===== src/rtl/branch_issue_queue_if.sv =====
// Bundles the dispatch, CDB and issue signals of the branch issue queue.
// master = the surrounding pipeline (dispatch stage, CDB, branch unit side),
// slave  = the issue queue itself.
interface branch_issue_queue_if #(
   parameter int DEPTH = 4,
   parameter int TAG_W = 6,
   parameter int XLEN  = 32
);
   localparam int OCC_W = $clog2(DEPTH + 1);

   // Dispatch
   logic             disp_valid_i;
   logic             disp_ready_o;
   logic [XLEN-1:0]  disp_pc_i;
   logic [XLEN-1:0]  disp_imm_i;
   logic             disp_is_branch_i;
   logic             disp_is_jump_i;
   logic             disp_pred_taken_i;
   logic [TAG_W-1:0] disp_rob_tag_i;
   logic             disp_rs1_rdy_i;
   logic [TAG_W-1:0] disp_rs1_tag_i;
   logic [XLEN-1:0]  disp_rs1_val_i;
   logic             disp_rs2_rdy_i;
   logic [TAG_W-1:0] disp_rs2_tag_i;
   logic [XLEN-1:0]  disp_rs2_val_i;

   // Common data bus and recovery
   logic             cdb_valid_i;
   logic [TAG_W-1:0] cdb_tag_i;
   logic [XLEN-1:0]  cdb_val_i;
   logic             flush_i;

   // Issue to the branch unit
   logic             issue_valid_o;
   logic [XLEN-1:0]  issue_pc_o;
   logic [XLEN-1:0]  issue_imm_o;
   logic [XLEN-1:0]  issue_rs1_val_o;
   logic [XLEN-1:0]  issue_rs2_val_o;
   logic             issue_is_branch_o;
   logic             issue_is_jump_o;
   logic             issue_pred_taken_o;
   logic [TAG_W-1:0] issue_rob_tag_o;
   logic [OCC_W-1:0] occupancy_o;

   modport master (
      output disp_valid_i, disp_pc_i, disp_imm_i, disp_is_branch_i, disp_is_jump_i,
             disp_pred_taken_i, disp_rob_tag_i,
             disp_rs1_rdy_i, disp_rs1_tag_i, disp_rs1_val_i,
             disp_rs2_rdy_i, disp_rs2_tag_i, disp_rs2_val_i,
             cdb_valid_i, cdb_tag_i, cdb_val_i, flush_i,
      input  disp_ready_o, issue_valid_o, issue_pc_o, issue_imm_o,
             issue_rs1_val_o, issue_rs2_val_o, issue_is_branch_o, issue_is_jump_o,
             issue_pred_taken_o, issue_rob_tag_o, occupancy_o
   );

   modport slave (
      input  disp_valid_i, disp_pc_i, disp_imm_i, disp_is_branch_i, disp_is_jump_i,
             disp_pred_taken_i, disp_rob_tag_i,
             disp_rs1_rdy_i, disp_rs1_tag_i, disp_rs1_val_i,
             disp_rs2_rdy_i, disp_rs2_tag_i, disp_rs2_val_i,
             cdb_valid_i, cdb_tag_i, cdb_val_i, flush_i,
      output disp_ready_o, issue_valid_o, issue_pc_o, issue_imm_o,
             issue_rs1_val_o, issue_rs2_val_o, issue_is_branch_o, issue_is_jump_o,
             issue_pred_taken_o, issue_rob_tag_o, occupancy_o
   );
endinterface


===== src/rtl/branch_issue_queue.sv =====
// Branch reservation station. Entries are kept as a collapsing queue: slot 0
// is always the oldest, new entries append at the tail, and an issued entry
// is squeezed out by shifting the younger ones down. The slot index is thus
// the age rank, and "oldest ready" is simply the lowest ready slot.
module branch_issue_queue #(
   parameter int DEPTH = 4,
   parameter int TAG_W = 6,
   parameter int XLEN  = 32
) (
   input logic                clk,
   input logic                rst,
   branch_issue_queue_if.slave bus
);
   localparam int OCC_W = $clog2(DEPTH + 1);
   localparam int IDX_W = $clog2(DEPTH);

   typedef struct packed {
      logic             valid;
      logic [XLEN-1:0]  pc;
      logic [XLEN-1:0]  imm;
      logic             is_branch;
      logic             is_jump;
      logic             pred_taken;
      logic [TAG_W-1:0] rob_tag;
      logic             rs1_rdy;
      logic [TAG_W-1:0] rs1_tag;
      logic [XLEN-1:0]  rs1_val;
      logic             rs2_rdy;
      logic [TAG_W-1:0] rs2_tag;
      logic [XLEN-1:0]  rs2_val;
   } entry_t;

   entry_t           ent_q [DEPTH];
   entry_t           ent_d [DEPTH];
   entry_t           woke  [DEPTH];
   entry_t           new_ent;
   logic [OCC_W-1:0] occ_q;
   logic [OCC_W-1:0] occ_d;
   logic [OCC_W-1:0] tail;
   logic [DEPTH-1:0] rdy;
   logic             any_rdy;
   logic [IDX_W-1:0] sel;
   logic             disp_ready;
   logic             disp_fire;
   logic             issue_fire;

   assign disp_ready = (occ_q < OCC_W'(DEPTH));
   assign disp_fire  = bus.disp_valid_i && disp_ready && !bus.flush_i;
   assign issue_fire = any_rdy && !bus.flush_i;
   // Slot the dispatch lands in, after any same-cycle issue has collapsed the queue.
   assign tail       = occ_q - OCC_W'(issue_fire);

   assign bus.disp_ready_o  = disp_ready;
   assign bus.occupancy_o   = occ_q;
   assign bus.issue_valid_o = issue_fire;

   // Find the oldest ready entry: scan from the youngest slot so the lowest index wins.
   always_comb begin
      // NOTE: every combinational output gets a default first, so no path leaves it unassigned and infers a latch.
      rdy     = '0;
      any_rdy = 1'b0;
      sel     = '0;
      for (int i = DEPTH - 1; i >= 0; i--) begin
         rdy[i] = ent_q[i].valid && ent_q[i].rs1_rdy && ent_q[i].rs2_rdy;
         if (rdy[i]) begin
            any_rdy = 1'b1;
            sel     = IDX_W'(i);
         end
      end
   end

   // Drive the branch unit from the selected entry; zero when nothing issues.
   always_comb begin
      bus.issue_pc_o         = '0;
      bus.issue_imm_o        = '0;
      bus.issue_rs1_val_o    = '0;
      bus.issue_rs2_val_o    = '0;
      bus.issue_is_branch_o  = 1'b0;
      bus.issue_is_jump_o    = 1'b0;
      bus.issue_pred_taken_o = 1'b0;
      bus.issue_rob_tag_o    = '0;
      if (issue_fire) begin
         bus.issue_pc_o         = ent_q[sel].pc;
         bus.issue_imm_o        = ent_q[sel].imm;
         bus.issue_rs1_val_o    = ent_q[sel].rs1_val;
         bus.issue_rs2_val_o    = ent_q[sel].rs2_val;
         bus.issue_is_branch_o  = ent_q[sel].is_branch;
         bus.issue_is_jump_o    = ent_q[sel].is_jump;
         bus.issue_pred_taken_o = ent_q[sel].pred_taken;
         bus.issue_rob_tag_o    = ent_q[sel].rob_tag;
      end
   end

   // Build the incoming entry, picking up a same-cycle CDB broadcast for waiting sources.
   always_comb begin
      new_ent            = '0;
      new_ent.valid      = 1'b1;
      new_ent.pc         = bus.disp_pc_i;
      new_ent.imm        = bus.disp_imm_i;
      new_ent.is_branch  = bus.disp_is_branch_i;
      new_ent.is_jump    = bus.disp_is_jump_i;
      new_ent.pred_taken = bus.disp_pred_taken_i;
      new_ent.rob_tag    = bus.disp_rob_tag_i;
      new_ent.rs1_tag    = bus.disp_rs1_tag_i;
      new_ent.rs2_tag    = bus.disp_rs2_tag_i;
      new_ent.rs1_rdy    = bus.disp_rs1_rdy_i ||
                           (bus.cdb_valid_i && (bus.cdb_tag_i == bus.disp_rs1_tag_i));
      new_ent.rs2_rdy    = bus.disp_rs2_rdy_i ||
                           (bus.cdb_valid_i && (bus.cdb_tag_i == bus.disp_rs2_tag_i));
      new_ent.rs1_val    = bus.disp_rs1_rdy_i ? bus.disp_rs1_val_i : bus.cdb_val_i;
      new_ent.rs2_val    = bus.disp_rs2_rdy_i ? bus.disp_rs2_val_i : bus.cdb_val_i;
   end

   // Next queue contents: CDB wakeup, collapse over the issued slot, append at the tail, flush.
   always_comb begin
      for (int i = 0; i < DEPTH; i++) begin
         woke[i] = ent_q[i];
         if (bus.cdb_valid_i && ent_q[i].valid) begin
            if (!ent_q[i].rs1_rdy && (ent_q[i].rs1_tag == bus.cdb_tag_i)) begin
               woke[i].rs1_rdy = 1'b1;
               woke[i].rs1_val = bus.cdb_val_i;
            end
            if (!ent_q[i].rs2_rdy && (ent_q[i].rs2_tag == bus.cdb_tag_i)) begin
               woke[i].rs2_rdy = 1'b1;
               woke[i].rs2_val = bus.cdb_val_i;
            end
         end
      end

      for (int j = 0; j < DEPTH - 1; j++)
         ent_d[j] = (issue_fire && (j >= int'(sel))) ? woke[j + 1] : woke[j];
      ent_d[DEPTH-1] = issue_fire ? '0 : woke[DEPTH-1];

      for (int j = 0; j < DEPTH; j++)
         if (disp_fire && (OCC_W'(j) == tail))
            ent_d[j] = new_ent;

      occ_d = occ_q + OCC_W'(disp_fire) - OCC_W'(issue_fire);

      if (bus.flush_i) begin
         for (int j = 0; j < DEPTH; j++)
            ent_d[j] = '0;
         occ_d = '0;
      end
   end

   // State register for the entry array and occupancy count.
   always_ff @(posedge clk) begin
      if (rst) begin
         // NOTE: the entry array is reset in full (it is small), so the issue fields read zero out of reset.
         for (int i = 0; i < DEPTH; i++)
            ent_q[i] <= '0;
         occ_q <= '0;
      end else begin
         // NOTE: sequential state uses non-blocking assignment so every register samples pre-edge values.
         ent_q <= ent_d;
         occ_q <= occ_d;
      end
   end

   // A micro-op may be a conditional branch or a jump, never both.
   a_branch_xor_jump : assert property (@(posedge clk) disable iff (rst)
      disp_fire |-> !(bus.disp_is_branch_i && bus.disp_is_jump_i));

endmodule


===== src/flat_wrapper.sv =====
// flat-port wrapper written by rule: the top's interface ports become plain ports
module branch_issue_queue_flat 
#(
   parameter int DEPTH = 4,
   parameter int TAG_W = 6,
   parameter int XLEN  = 32
)
  (clk, rst, bus_disp_valid_i, bus_disp_pc_i, bus_disp_imm_i, bus_disp_is_branch_i, bus_disp_is_jump_i, bus_disp_pred_taken_i, bus_disp_rob_tag_i, bus_disp_rs1_rdy_i, bus_disp_rs1_tag_i, bus_disp_rs1_val_i, bus_disp_rs2_rdy_i, bus_disp_rs2_tag_i, bus_disp_rs2_val_i, bus_cdb_valid_i, bus_cdb_tag_i, bus_cdb_val_i, bus_flush_i, bus_disp_ready_o, bus_issue_valid_o, bus_issue_pc_o, bus_issue_imm_o, bus_issue_rs1_val_o, bus_issue_rs2_val_o, bus_issue_is_branch_o, bus_issue_is_jump_o, bus_issue_pred_taken_o, bus_issue_rob_tag_o, bus_occupancy_o);
  branch_issue_queue_if #(.DEPTH(DEPTH), .TAG_W(TAG_W), .XLEN(XLEN)) bus_i ();
  input logic clk;
  input logic rst;
  input wire logic [$bits(bus_i.disp_valid_i)-1:0] bus_disp_valid_i;
  input wire logic [$bits(bus_i.disp_pc_i)-1:0] bus_disp_pc_i;
  input wire logic [$bits(bus_i.disp_imm_i)-1:0] bus_disp_imm_i;
  input wire logic [$bits(bus_i.disp_is_branch_i)-1:0] bus_disp_is_branch_i;
  input wire logic [$bits(bus_i.disp_is_jump_i)-1:0] bus_disp_is_jump_i;
  input wire logic [$bits(bus_i.disp_pred_taken_i)-1:0] bus_disp_pred_taken_i;
  input wire logic [$bits(bus_i.disp_rob_tag_i)-1:0] bus_disp_rob_tag_i;
  input wire logic [$bits(bus_i.disp_rs1_rdy_i)-1:0] bus_disp_rs1_rdy_i;
  input wire logic [$bits(bus_i.disp_rs1_tag_i)-1:0] bus_disp_rs1_tag_i;
  input wire logic [$bits(bus_i.disp_rs1_val_i)-1:0] bus_disp_rs1_val_i;
  input wire logic [$bits(bus_i.disp_rs2_rdy_i)-1:0] bus_disp_rs2_rdy_i;
  input wire logic [$bits(bus_i.disp_rs2_tag_i)-1:0] bus_disp_rs2_tag_i;
  input wire logic [$bits(bus_i.disp_rs2_val_i)-1:0] bus_disp_rs2_val_i;
  input wire logic [$bits(bus_i.cdb_valid_i)-1:0] bus_cdb_valid_i;
  input wire logic [$bits(bus_i.cdb_tag_i)-1:0] bus_cdb_tag_i;
  input wire logic [$bits(bus_i.cdb_val_i)-1:0] bus_cdb_val_i;
  input wire logic [$bits(bus_i.flush_i)-1:0] bus_flush_i;
  output wire logic [$bits(bus_i.disp_ready_o)-1:0] bus_disp_ready_o;
  output wire logic [$bits(bus_i.issue_valid_o)-1:0] bus_issue_valid_o;
  output wire logic [$bits(bus_i.issue_pc_o)-1:0] bus_issue_pc_o;
  output wire logic [$bits(bus_i.issue_imm_o)-1:0] bus_issue_imm_o;
  output wire logic [$bits(bus_i.issue_rs1_val_o)-1:0] bus_issue_rs1_val_o;
  output wire logic [$bits(bus_i.issue_rs2_val_o)-1:0] bus_issue_rs2_val_o;
  output wire logic [$bits(bus_i.issue_is_branch_o)-1:0] bus_issue_is_branch_o;
  output wire logic [$bits(bus_i.issue_is_jump_o)-1:0] bus_issue_is_jump_o;
  output wire logic [$bits(bus_i.issue_pred_taken_o)-1:0] bus_issue_pred_taken_o;
  output wire logic [$bits(bus_i.issue_rob_tag_o)-1:0] bus_issue_rob_tag_o;
  output wire logic [$bits(bus_i.occupancy_o)-1:0] bus_occupancy_o;
  assign bus_i.disp_valid_i = bus_disp_valid_i;
  assign bus_i.disp_pc_i = bus_disp_pc_i;
  assign bus_i.disp_imm_i = bus_disp_imm_i;
  assign bus_i.disp_is_branch_i = bus_disp_is_branch_i;
  assign bus_i.disp_is_jump_i = bus_disp_is_jump_i;
  assign bus_i.disp_pred_taken_i = bus_disp_pred_taken_i;
  assign bus_i.disp_rob_tag_i = bus_disp_rob_tag_i;
  assign bus_i.disp_rs1_rdy_i = bus_disp_rs1_rdy_i;
  assign bus_i.disp_rs1_tag_i = bus_disp_rs1_tag_i;
  assign bus_i.disp_rs1_val_i = bus_disp_rs1_val_i;
  assign bus_i.disp_rs2_rdy_i = bus_disp_rs2_rdy_i;
  assign bus_i.disp_rs2_tag_i = bus_disp_rs2_tag_i;
  assign bus_i.disp_rs2_val_i = bus_disp_rs2_val_i;
  assign bus_i.cdb_valid_i = bus_cdb_valid_i;
  assign bus_i.cdb_tag_i = bus_cdb_tag_i;
  assign bus_i.cdb_val_i = bus_cdb_val_i;
  assign bus_i.flush_i = bus_flush_i;
  assign bus_disp_ready_o = bus_i.disp_ready_o;
  assign bus_issue_valid_o = bus_i.issue_valid_o;
  assign bus_issue_pc_o = bus_i.issue_pc_o;
  assign bus_issue_imm_o = bus_i.issue_imm_o;
  assign bus_issue_rs1_val_o = bus_i.issue_rs1_val_o;
  assign bus_issue_rs2_val_o = bus_i.issue_rs2_val_o;
  assign bus_issue_is_branch_o = bus_i.issue_is_branch_o;
  assign bus_issue_is_jump_o = bus_i.issue_is_jump_o;
  assign bus_issue_pred_taken_o = bus_i.issue_pred_taken_o;
  assign bus_issue_rob_tag_o = bus_i.issue_rob_tag_o;
  assign bus_occupancy_o = bus_i.occupancy_o;
  branch_issue_queue #(.DEPTH(DEPTH), .TAG_W(TAG_W), .XLEN(XLEN)) u_core (.clk(clk), .rst(rst), .bus(bus_i));
endmodule

===== config.mk =====
export PLATFORM = ihp-sg13g2
export DESIGN_NAME = branch_issue_queue_flat
export DESIGN_NICKNAME = d
export VERILOG_FILES = /design/src/rtl/branch_issue_queue_if.sv /design/src/rtl/branch_issue_queue.sv /design/src/flat_wrapper.sv
export SDC_FILE = /design/constraint.sdc
export NUM_CORES = 2
export LEC_CHECK = 0
export BUFFER_PORTS_ARGS = -buffer_cell sg13g2_buf_2
export CAP_MARGIN = 20
export CORE_ASPECT_RATIO = 1.5
export CORE_MARGIN = 20
export CORE_UTILIZATION = 66
export CTS_CLUSTER_DIAMETER = 100
export DETAILED_ROUTE_END_ITERATION = 10
export PLACE_DENSITY_LB_ADDON = 0.1
export REMOVE_ABC_BUFFERS = 1
export SLEW_MARGIN = 10
export SYNTH_ARGS = -nofsm -noshare
export SYNTH_HDL_FRONTEND = slang
export SYNTH_SLANG_ARGS = --single-unit

===== constraint.sdc =====
create_clock -name clk -period 2.4 [get_ports clk]
set_input_delay 0.36 -clock clk [delete_from_list [all_inputs] [get_ports clk]]
set_output_delay 0.36 -clock clk [all_outputs]
set_load 0.05 [all_outputs]

===== ihp-sg13g2_excerpts/config.mk =====
# Some lines of ihp-sg13g2/config.mk
# A value set with ?= is a default, which the design's own settings replace.
export DONT_USE_CELLS += \
sg13g2_lgcp_1 \
sg13g2_sighold \
sg13g2_slgcp_1 \
sg13g2_dfrbp_2
export MIN_ROUTING_LAYER    ?= Metal2
export MAX_ROUTING_LAYER    ?= Metal5

===== ihp-sg13g2_excerpts/tech.lef =====
# Some lines of ihp-sg13g2/lef/sg13g2_tech.lef
LAYER Metal2
  TYPE ROUTING ;
  DIRECTION VERTICAL ;
  PITCH 0.48 ;
  WIDTH 0.20 ;
END Metal2
LAYER Metal3
  TYPE ROUTING ;
  DIRECTION HORIZONTAL ;
  PITCH 0.42 ;
  WIDTH 0.20 ;
END Metal3
LAYER Metal4
  TYPE ROUTING ;
  DIRECTION VERTICAL ;
  PITCH 0.48 ;
  WIDTH 0.20 ;
END Metal4
LAYER Metal5
  TYPE ROUTING ;
  DIRECTION HORIZONTAL ;
  PITCH 0.42 ;
  WIDTH 0.20 ;
END Metal5
# Some lines of ihp-sg13g2/lef/sg13g2_stdcell.lef
SITE CoreSite
  CLASS CORE ;
  SIZE 0.48 BY 3.78 ;
END CoreSite

===== ihp-sg13g2_excerpts/setRC.tcl =====
# Some lines of ihp-sg13g2/setRC.tcl
# Resistance in kohm and capacitance in pF, per um of wire. Final timing uses extracted values instead.
set_layer_rc -layer Metal2 -resistance 2.53519E-03 -capacitance 1.69121E-04
set_layer_rc -layer Metal3 -resistance 1.54329E-03 -capacitance 1.82832E-04
set_layer_rc -layer Metal4 -resistance 6.31424E-04 -capacitance 1.66454E-04
set_layer_rc -layer Metal5 -resistance 6.84051E-04 -capacitance 8.57431E-05
set_wire_rc -signal -resistance 2.07259E-03 -capacitance 1.73072E-04
set_wire_rc -clock -resistance 2.48603E-03 -capacitance 1.44812E-04

===== ihp-sg13g2_excerpts/cells.lib =====
/* Parts of the Liberty data used for synthesis and timing (excerpt, values as in the source).
   Cells: for some kinds of gate, the type with the most total area after synthesis. Some cells of
   the worst setup path after layout are included. Some of that path's arcs have their delay table,
   with only the index points near the path's slews and loads. The other tables are samples, cut to
   their first index points. Everything else is left out. */
/* ihp-sg13g2/lib/sg13g2_stdcell_typ_1p20V_25C.lib */
library (sg13g2_stdcell_typ_1p20V_25C) {
  delay_model : table_lookup;
  capacitive_load_unit (1,pf);
  leakage_power_unit : "1pW";
  time_unit : "1ns";
  voltage_unit : "1V";
  input_threshold_pct_fall : 50;
  input_threshold_pct_rise : 50;
  nom_temperature : 25;
  nom_voltage : 1.2;
  output_threshold_pct_fall : 50;
  output_threshold_pct_rise : 50;
  slew_lower_threshold_pct_fall : 20;
  slew_lower_threshold_pct_rise : 20;
  slew_upper_threshold_pct_fall : 80;
  slew_upper_threshold_pct_rise : 80;
  operating_conditions (sg13g2_stdcell_typ_1p20V_25C) {
    process : 1;
    temperature : 25;
    voltage : 1.2;
  }
  power_lut_template (POWER_7x7ds1) {
    variable_1 : input_transition_time;
    variable_2 : total_output_net_capacitance;
  }
  lu_table_template (TIMING_DELAY_7x7ds1) {
    variable_1 : input_net_transition;
    variable_2 : total_output_net_capacitance;
  }
  power_lut_template (passive_POWER_7x1ds1) {
    variable_1 : input_transition_time;
  }
  cell (sg13g2_buf_2) {
    area : 9.072;
    pin (X) {
      direction : "output";
      function : "A";
      max_capacitance : 0.6;
      timing () {
        related_pin : "A";
        timing_sense : positive_unate;
        timing_type : combinational;
        cell_fall (TIMING_DELAY_7x7ds1) {
          index_1 ("0.0186, 0.0966, 0.174");
          index_2 ("0.001, 0.0468, 0.078");
          values ( \
            "0.0610477, 0.122568, 0.157706", \
            "0.0973287, 0.160149, 0.195372", \
            "0.121182, 0.185907, 0.221283" \
          );
        }
      }
    }
    pin (A) {
      direction : "input";
      capacitance : 0.00261926;
    }
  }
  cell (sg13g2_dfrbpq_1) {
    area : 48.9888;
    cell_leakage_power : 510.516;
    pin (Q) {
      direction : "output";
      function : "IQ";
      max_capacitance : 0.3;
    }
    pin (CLK) {
      direction : "input";
      capacitance : 0.00276968;
      internal_power () {
        rise_power (passive_POWER_7x1ds1) {
          index_1 ("0.0186, 0.0966");
          values ( \
            "0.0110468, 0.0106605" \
          );
        }
      }
    }
    pin (D) {
      direction : "input";
      capacitance : 0.00141962;
    }
    pin (RESET_B) {
      direction : "input";
      capacitance : 0.00508666;
    }
    ff (IQ,IQN) {
      clear : "RESET_B'";
      clocked_on : "CLK";
      next_state : "D";
    }
  }
  cell (sg13g2_inv_1) {
    area : 5.4432;
    pin (Y) {
      direction : "output";
      function : "!(A)";
      max_capacitance : 0.3;
      timing () {
        related_pin : "A";
        timing_sense : negative_unate;
        timing_type : combinational;
        cell_fall (TIMING_DELAY_7x7ds1) {
          index_1 ("0.0966, 0.174");
          index_2 ("0.001, 0.0234");
          values ( \
            "0.0396842, 0.11785", \
            "0.0504068, 0.151895" \
          );
        }
      }
    }
    pin (A) {
      direction : "input";
      capacitance : 0.00286745;
    }
  }
  cell (sg13g2_mux2_1) {
    area : 18.144;
    cell_leakage_power : 246.339;
    pin (X) {
      direction : "output";
      function : "(!S*A0)+(S*A1)";
      max_capacitance : 0.3;
      internal_power () {
        related_pin : "S";
        rise_power (POWER_7x7ds1) {
          index_1 ("0.0186, 0.0966");
          index_2 ("0.001, 0.0234, 0.039");
          values ( \
            "0.00907677, 0.00945737, 0.00948487", \
            "0.00898543, 0.00934673, 0.00940513" \
          );
        }
      }
    }
    pin (A0) {
      direction : "input";
      capacitance : 0.00278055;
    }
    pin (A1) {
      direction : "input";
      capacitance : 0.00288461;
    }
    pin (S) {
      direction : "input";
      capacitance : 0.00505031;
    }
  }
  cell (sg13g2_nand2_2) {
    area : 10.8864;
    pin (Y) {
      direction : "output";
      function : "!(A*B)";
      max_capacitance : 0.6;
      timing () {
        related_pin : "B";
        timing_sense : negative_unate;
        timing_type : combinational;
        cell_fall (TIMING_DELAY_7x7ds1) {
          index_1 ("0.0966, 0.174, 0.3294");
          index_2 ("0.001, 0.0468");
          values ( \
            "0.0573555, 0.170153", \
            "0.0707263, 0.201703", \
            "0.0874377, 0.253501" \
          );
        }
      }
    }
    pin (A) {
      direction : "input";
      capacitance : 0.00559162;
    }
    pin (B) {
      direction : "input";
      capacitance : 0.00571313;
    }
  }
  cell (sg13g2_o21ai_1) {
    area : 9.072;
    cell_leakage_power : 126.64;
    pin (Y) {
      direction : "output";
      function : "!((A1+A2)*B1)";
      max_capacitance : 0.3;
      timing () {
        related_pin : "A2";
        timing_sense : negative_unate;
        timing_type : combinational;
        cell_rise (TIMING_DELAY_7x7ds1) {
          index_1 ("0.0186, 0.0966");
          index_2 ("0.001, 0.0234, 0.039");
          values ( \
            "0.0584838, 0.216364, 0.323736", \
            "0.0878974, 0.251992, 0.359716" \
          );
        }
      }
    }
    pin (A1) {
      direction : "input";
      capacitance : 0.00337155;
    }
    pin (A2) {
      direction : "input";
      capacitance : 0.0033406;
    }
    pin (B1) {
      direction : "input";
      capacitance : 0.00320963;
    }
  }
}

; After elaboration in Yosys (flattened, before gate mapping)
; Index checks and enable logic that the tools add are counted.
; W data, S select, Z words.
[totals]
ff_bits = 611
input_bits = 194
[classes]
eq_ne = 13
reduce_logical = 54
n_addsub = 3
bitwise = 1
n_lt_le_gt_ge = 5
n_mux = 57
[op_table]
columns = cell, count
row1 = $mux W152, 8
row2 = $mux W32, 18
row3 = $bmux W152 S2, 1
row4 = $mux W151, 2
row5 = $mux W33, 4
row6 = $eq A6 B6 Y1, 10
row7 = $logic_and A1 B1 Y1, 32
row8 = $mux W1, 19
row9 = $logic_not A1 Y1, 9
row10 = $reduce_bool A3 Y1, 3
row11 = $mux W2, 4
row12 = $reduce_bool A2 Y1, 4
row13 = $eq A2 B3 Y1 const A, 2
row14 = $mux W6, 1
row15 = $sub A3 B1 Y3, 2
row16 = $ge A1 B2 Y1 const A, 2
row17 = $reduce_and A2 Y1, 2
row18 = $add A3 B1 Y3, 1
row19 = $eq A1 B3 Y1 const A, 1
row20 = $ge A3 B3 Y1 const B, 1
row21 = $logic_not A3 Y1, 1
row22 = $lt A3 B3 Y1 const B, 1
row23 = $not A2 Y3, 1
row24 = $ge A2 B2 Y1 const A, 1
row25 = 2 further kinds, 3

; Depth between registers and ports, before layout
[logic_depth]
ltp_word = 12
mapped_depth = 13
ltp_nobuf = 7

; Least setup slack after synthesis
; Ideal clock, no wire load.
[synth_timing]
path_kind = reg-to-output
from = register u_core.ent_q[229] (netlist bit)
to = output port bus_issue_is_jump_o
arrival_time_ns = 1.309
required_time_ns = 2.040
stages_incl_launch_ff = 11
path_buffers = 5
setup_slack_ns = 0.731
path_cell_list = dfrbpq_1 -> buf_8 -> and3_1 -> o21ai_1 -> nand2_1 -> buf_2 -> buf_4 -> buf_8 -> buf_4 -> mux4_1 -> and2_1
[synth_via]
elab_chain_cells = 10
word_cells_on_any_way = 14
[synth_lines]
columns = element, line_no
row1 = from (decl), branch_issue_queue.sv:33  ; entry_t ent_q [DEPTH];
row2 = from (signal assigned), branch_issue_queue.sv:156  ; ent_q <= ent_d;
row3 = $logic_and A1 B1 Y1 (*) (2 in series), branch_issue_queue.sv:64  ; rdy[i] = ent_q[i].valid && ent_q[i].rs1_rdy && ent_q[i].rs2_rdy;
row4 = $mux W2 (3 in series), branch_issue_queue.sv:65  ; if (rdy[i]) begin
row5 = $not A2 Y3 (not written as such), branch_issue_queue.sv:88  ; bus.issue_is_jump_o = ent_q[sel].is_jump;
row6 = $bmux W152 S2, branch_issue_queue.sv:88
row7 = $mux W151 (2 in series), --
row8 = $mux W1 (*), branch_issue_queue.sv:82  ; if (issue_fire) begin
row9 = to (decl), flat_wrapper.sv:36  ; output wire logic [$bits(bus_i.issue_is_jump_o)-1:0] bus_issue_is_jump_o;
; Every way passes the cells marked *; elsewhere a longest branch is shown, timed or not. The select of a mux whose other input is x is not followed.

; Final worst setup path
[layout_timing]
from = register u_core.ent_q[151] (netlist bit)
to = output port bus_issue_rs1_val_o[1]
[layout_via]
elab_chain_cells = 11
word_cells_on_any_way = 16
[layout_lines]
columns = element, line_no
row1 = $logic_and A1 B1 Y1 (*) (2 in series), branch_issue_queue.sv:64
row2 = $mux W2 (4 in series), branch_issue_queue.sv:65
row3 = $not A2 Y3 (not written as such), branch_issue_queue.sv:85  ; bus.issue_rs1_val_o = ent_q[sel].rs1_val;
row4 = $bmux W152 S2, branch_issue_queue.sv:85
row5 = $mux W151 (2 in series), --
row6 = $mux W32 (*), branch_issue_queue.sv:82
row7 = to (decl), flat_wrapper.sv:33  ; output wire logic [$bits(bus_i.issue_rs1_val_o)-1:0] bus_issue_rs1_val_o;
; Marked as above.

; The excerpt's cells in the synthesized netlist
[synth_cells_by_type]
columns = cell_type, count, area_um2
row1 = dfrbpq_1, 611, 29932.2
row2 = mux2_1, 478, 8672.8
row3 = o21ai_1, 421, 3819.3
row4 = buf_2, 169, 1533.2
row5 = inv_1, 278, 1513.2
row6 = nand2_2, 1, 10.9
row7 = other types (32), 2876, 28601.4
row8 = total, 4834, 74082.9

; Worst setup path after layout, arc by arc
; With extracted wires. A load is pins plus wire; the timer also models wire resistance, so a delay can differ from the table's value at that load.
[layout_path_start]
path_kind = reg-to-output
launch_clk_at_ns = 0.3299
[layout_arcs]
columns = cell_type, pins, edge_in_out, input_wire_delay_ns, in_slew_ns, fanout, load_cap_pF, cell_delay_ns, out_arrival_ns
row1 = dfrbpq_1, CLK to Q, rise to rise, 0.0000, 0.0251, 4, 0.0196, 0.2135, 0.5434
row2 = nand3_1, B to Y, rise to fall, 0.0001, 0.0869, 1, 0.0044, 0.0976, 0.6411
row3 = buf_4, A to X, fall to fall, 0.0000, 0.0691, 3, 0.0262, 0.1040, 0.7451
row4 = o21ai_1, A2 to Y, fall to rise, 0.0007, 0.0350, 1, 0.0096, 0.1257, 0.8715
row5 = nand2_2, B to Y, rise to fall, 0.0001, 0.1268, 2, 0.0172, 0.1048, 0.9764
row6 = buf_8, A to X, fall to fall, 0.0001, 0.0709, 8, 0.1050, 0.1225, 1.0991
row7 = buf_8, A to X, fall to fall, 0.0037, 0.0563, 8, 0.0730, 0.1045, 1.2073
row8 = buf_2, A to X, fall to fall, 0.0037, 0.0435, 6, 0.0446, 0.1311, 1.3422
row9 = buf_8, A to X, fall to fall, 0.0008, 0.0808, 8, 0.0609, 0.1136, 1.4566
row10 = mux2_1, S to X, fall to fall, 0.0003, 0.0386, 1, 0.0067, 0.1328, 1.5897
row11 = a22oi_1, A2 to Y, fall to rise, 0.0001, 0.0445, 1, 0.0109, 0.1297, 1.7195
row12 = inv_1, A to Y, rise to fall, 0.0002, 0.1360, 1, 0.0068, 0.0685, 1.7881
row13 = buf_2, A to X, fall to fall, 0.0001, 0.0468, 1, 0.0531, 0.1427, 1.9309
[layout_capture]
arrival_time_ns = 1.9317
required_time_ns = 2.0400
setup_slack_ns = 0.1083

==> impl_metrics.toml <==
[die]
die_h_um = 450
die_area_um2 = 141000
die_width_um = 314
taps = 0
io_pins = 336
core_area_um2 = 110000
rows = 107
start_util_pct = 67.1

[setup_path]
slowest_stage = "dfrbpq_1"
crit_required_ns = 2.04
worst_setup_path_start_kind = "flop"
worstSetupPathType = "flop to primary output"
path_max_fanout = 8
r2r-start = "u_core.ent_q[607]$_SDFFE_PP0P_"
slowest_delay_ns = 0.21
crit_path_frequent_cell = "buf_8"
cp-end-kind = "primary output"
r2r_cells = 10
path_cells = "nand3_1 -> buf_4 -> o21ai_1 -> nand2_2 -> buf_8 -> buf_8 -> buf_2 -> buf_8 -> mux2_1 -> a22oi_1 -> inv_1 -> buf_2"
ff2ff_setup_slack_ns = 0.31
rr_endpoint = "u_core.ent_q[509]$_SDFFE_PP0P_"
arrival_ns = 1.93
critPathTopFamily = "buffers and inverters"
cp_num_buf_inv = 7

[power]
comb_power_share_pct = 4.3
vdd_drop_max_v = 0.0138
leakagePower_nw = 2050
powerDensity_nw_per_um2 = 283
power.share.sequential_pct = 57.8
power_switching_mw = 3.96
p_clk_share_pct = 37.9
swShare_pct = 16.4
cellInternalPower_mw = 20.2

[global_routing]
grt_max_degree = 17
grt_pass1_vias = 37428
grt_pass1_wl_mm = 276
grt_busiest_layer = "Metal2"
grt_use_metal3_pct = 24.5
grt_usage_pct = 16.5
grt_use_metal2_pct = 42.1
grtUsagemetal4_pct = 1.16
grt-ovfl-total = 0
antenna_found_initial = 0

[final_layout]
area_growth_pct = 15.1
drive_gt1_share_pct = 10.3
nets = 6260
fin_util_pct = 77.2
layout.cells.non_filler = 6068
postLayoutCellArea_um2 = 85300
insertedDiodeCount = 0

[route]
wl_mm = 183
wl_per_cell_um = 30.2
via_per_inst = 6.44
postRouteAntennaNets = 0
drt_first_iter_violations = 2958
firstDrtPassIters = 5
via_count = 39057
drc = 0

[timing]
tightest_slew_ns = 0.840
period_share_pct = 95.5
relSlewSlack_pct = 66.5
setup_viol = 0
holdWs_ns = 0.229
fmaxAchievable_mhz = 436
period_minus_slack_ns = 2.29
drv_slew = 0
fin_skew_ns = 0.00815
tns_ns = 0
hold_viol = 0
drv_fanout = 1

[clock_tree]
clk_path_buf_depth = 3
clock_sinks = 611
cts_made_buffers = 94
clkTransAtPathRegs_ns = 0.03
cts_max_level = 4
clk_latency_ns = 0.33
cts_tree = "built"
root_buffer = "buf_16"

[synthesis]
synth_area_leaders = "dfrbpq_1 (40%), mux2_1 (12%), o21ai_1 (5.2%)"
synth_seq_cells = 611
syn_inst = 4834
ys_seq_area_share_pct = 40.4
synth_most_common_cell = "dfrbpq_1"
synth_cell_types = 38
synth_top_area_cell = "dfrbpq_1"
synth_common_cells = "dfrbpq_1 (611), nor2_1 (515), mux2_1 (478)"
netlist.area_leader.share_pct = 40.4
synth.avg_cell_area_um2 = 15.3
syn_area_um2 = 74100
ys_warn_count = 1
synth-main-ff-cell = "dfrbpq_1"

[min_path]
hold_depth = 3
worstHoldEndpoint = "u_core.ent_q[123]$_SDFFE_PP0P_"
hold_class = "primary input to flop"
hold_path.startpoint = "bus_disp_pc_i[4]"

[placed_design]
dp_hpwl_mm = 142
place_area_um2 = 80500
io_buffers = 335
gp_congestion = 0.553
dp_cells = 5957

[status]
status = "finished, violations left"
violations = "fanout limit"

[job]
max-cap-violations = 0
repair_timing:
action / in CTS / in global routing
hold buffers: 0 / 0
pin swaps: 4 / 7
endpoints found under the setup margin: 118 / 125
gates cloned: 0 / 0
resized for setup: 29 / 34
setup buffers: 8 / 5
cells by family (layout without fill, tap and decap cells):
family                 count (synthesis)  count (layout)  synth area share, %
buffers and inverters                865            1489                 11.9
multiplexers                         498             498                 12.7
AO/OA/AOI/OAI                       1008            1008                 13.1
other                                  1             611              0.00980
AND/OR/NAND/NOR                     1788            1788                 20.6
flip-flops                           611             611                 40.4
XOR/XNOR                              63              63                 1.23
cell usage in the layout, fill, tap and decap left out, types with 278 or more instances in the layout:
master / netlist / routed
buf_1: 176 / 601
mux2_1: 478 / 478
o21ai_1: 421 / 421
nand3_1: 292 / 292
buf_2: 169 / 448
dfrbpq_1: 611 / 608
tiehi: 1 / 611
nor2_1: 515 / 514
nand2_1: 433 / 431
inv_1: 278 / 278
a21oi_1: 337 / 336
metrics by stage:
step           setup WS (ns)  power (mW)
4_1_cts              0.00247        24.0
6_report               0.108        24.1
3_5_place_dp           0.147        15.0
3_3_place_gp           0.168        15.0
5_1_grt              -0.0186        24.5
2_1_floorplan          -6.31        14.6
power groups by stage:
stage          registers (mW)  clock network (mW)  logic [mW]
2_1_floorplan            14.0                   0       0.560
3_3_place_gp             14.0                   0       0.984
3_5_place_dp             14.0                   0       0.994
4_1_cts                  13.9                9.10        1.00
5_1_grt                  13.9                9.45        1.14
6_report                 13.9                9.14        1.04
layout make-up:
cell class	instances	area, um^2
clock buffer	98	4450
sequential	611	29900
timing repair buffer	1112	9530
tie	611	4430
fill	4998	25200
multi-input combinational	3357	35400
inverter	279	1520
tightest hold or removal path: stages:
cell and delay (ns):
buf_2 0.08, nand2_1 0.04, a21oi_1 0.05
state kept, by name, indices dropped and copies added, names as in the netlist:
signal	count
u_core.bus.occupancy_o	3
u_core.ent_q	608
worst max path at each step:
stage | startpoint | end | cells past startpoint
2_1_floorplan | u_core.bus.occupancy_o[0]$_SDFF_PP0_ | u_core.ent_q[0]$_SDFF_PP0_ | 5
3_3_place_gp | bus_cdb_tag_i[4] | u_core.ent_q[210]$_SDFF_PP0_ | 10
3_5_place_dp | bus_cdb_tag_i[4] | u_core.ent_q[210]$_SDFF_PP0_ | 10
4_1_cts | u_core.ent_q[607]$_SDFFE_PP0P_ | bus_issue_rs2_val_o[1] | 10
5_1_grt | u_core.ent_q[77]$_SDFF_PP0_ | bus_issue_rs2_val_o[0] | 11
6_report | u_core.ent_q[151]$_SDFFE_PP0P_ | bus_issue_rs1_val_o[1] | 12
metal layers:
layer	wire (um)	vias up
Metal1	-	18920
Metal2	91300	18110
Metal3	77100	2005
Metal4	14900	22
Metal5	128	-
Note: power is estimated with default switching activity, not from simulation.
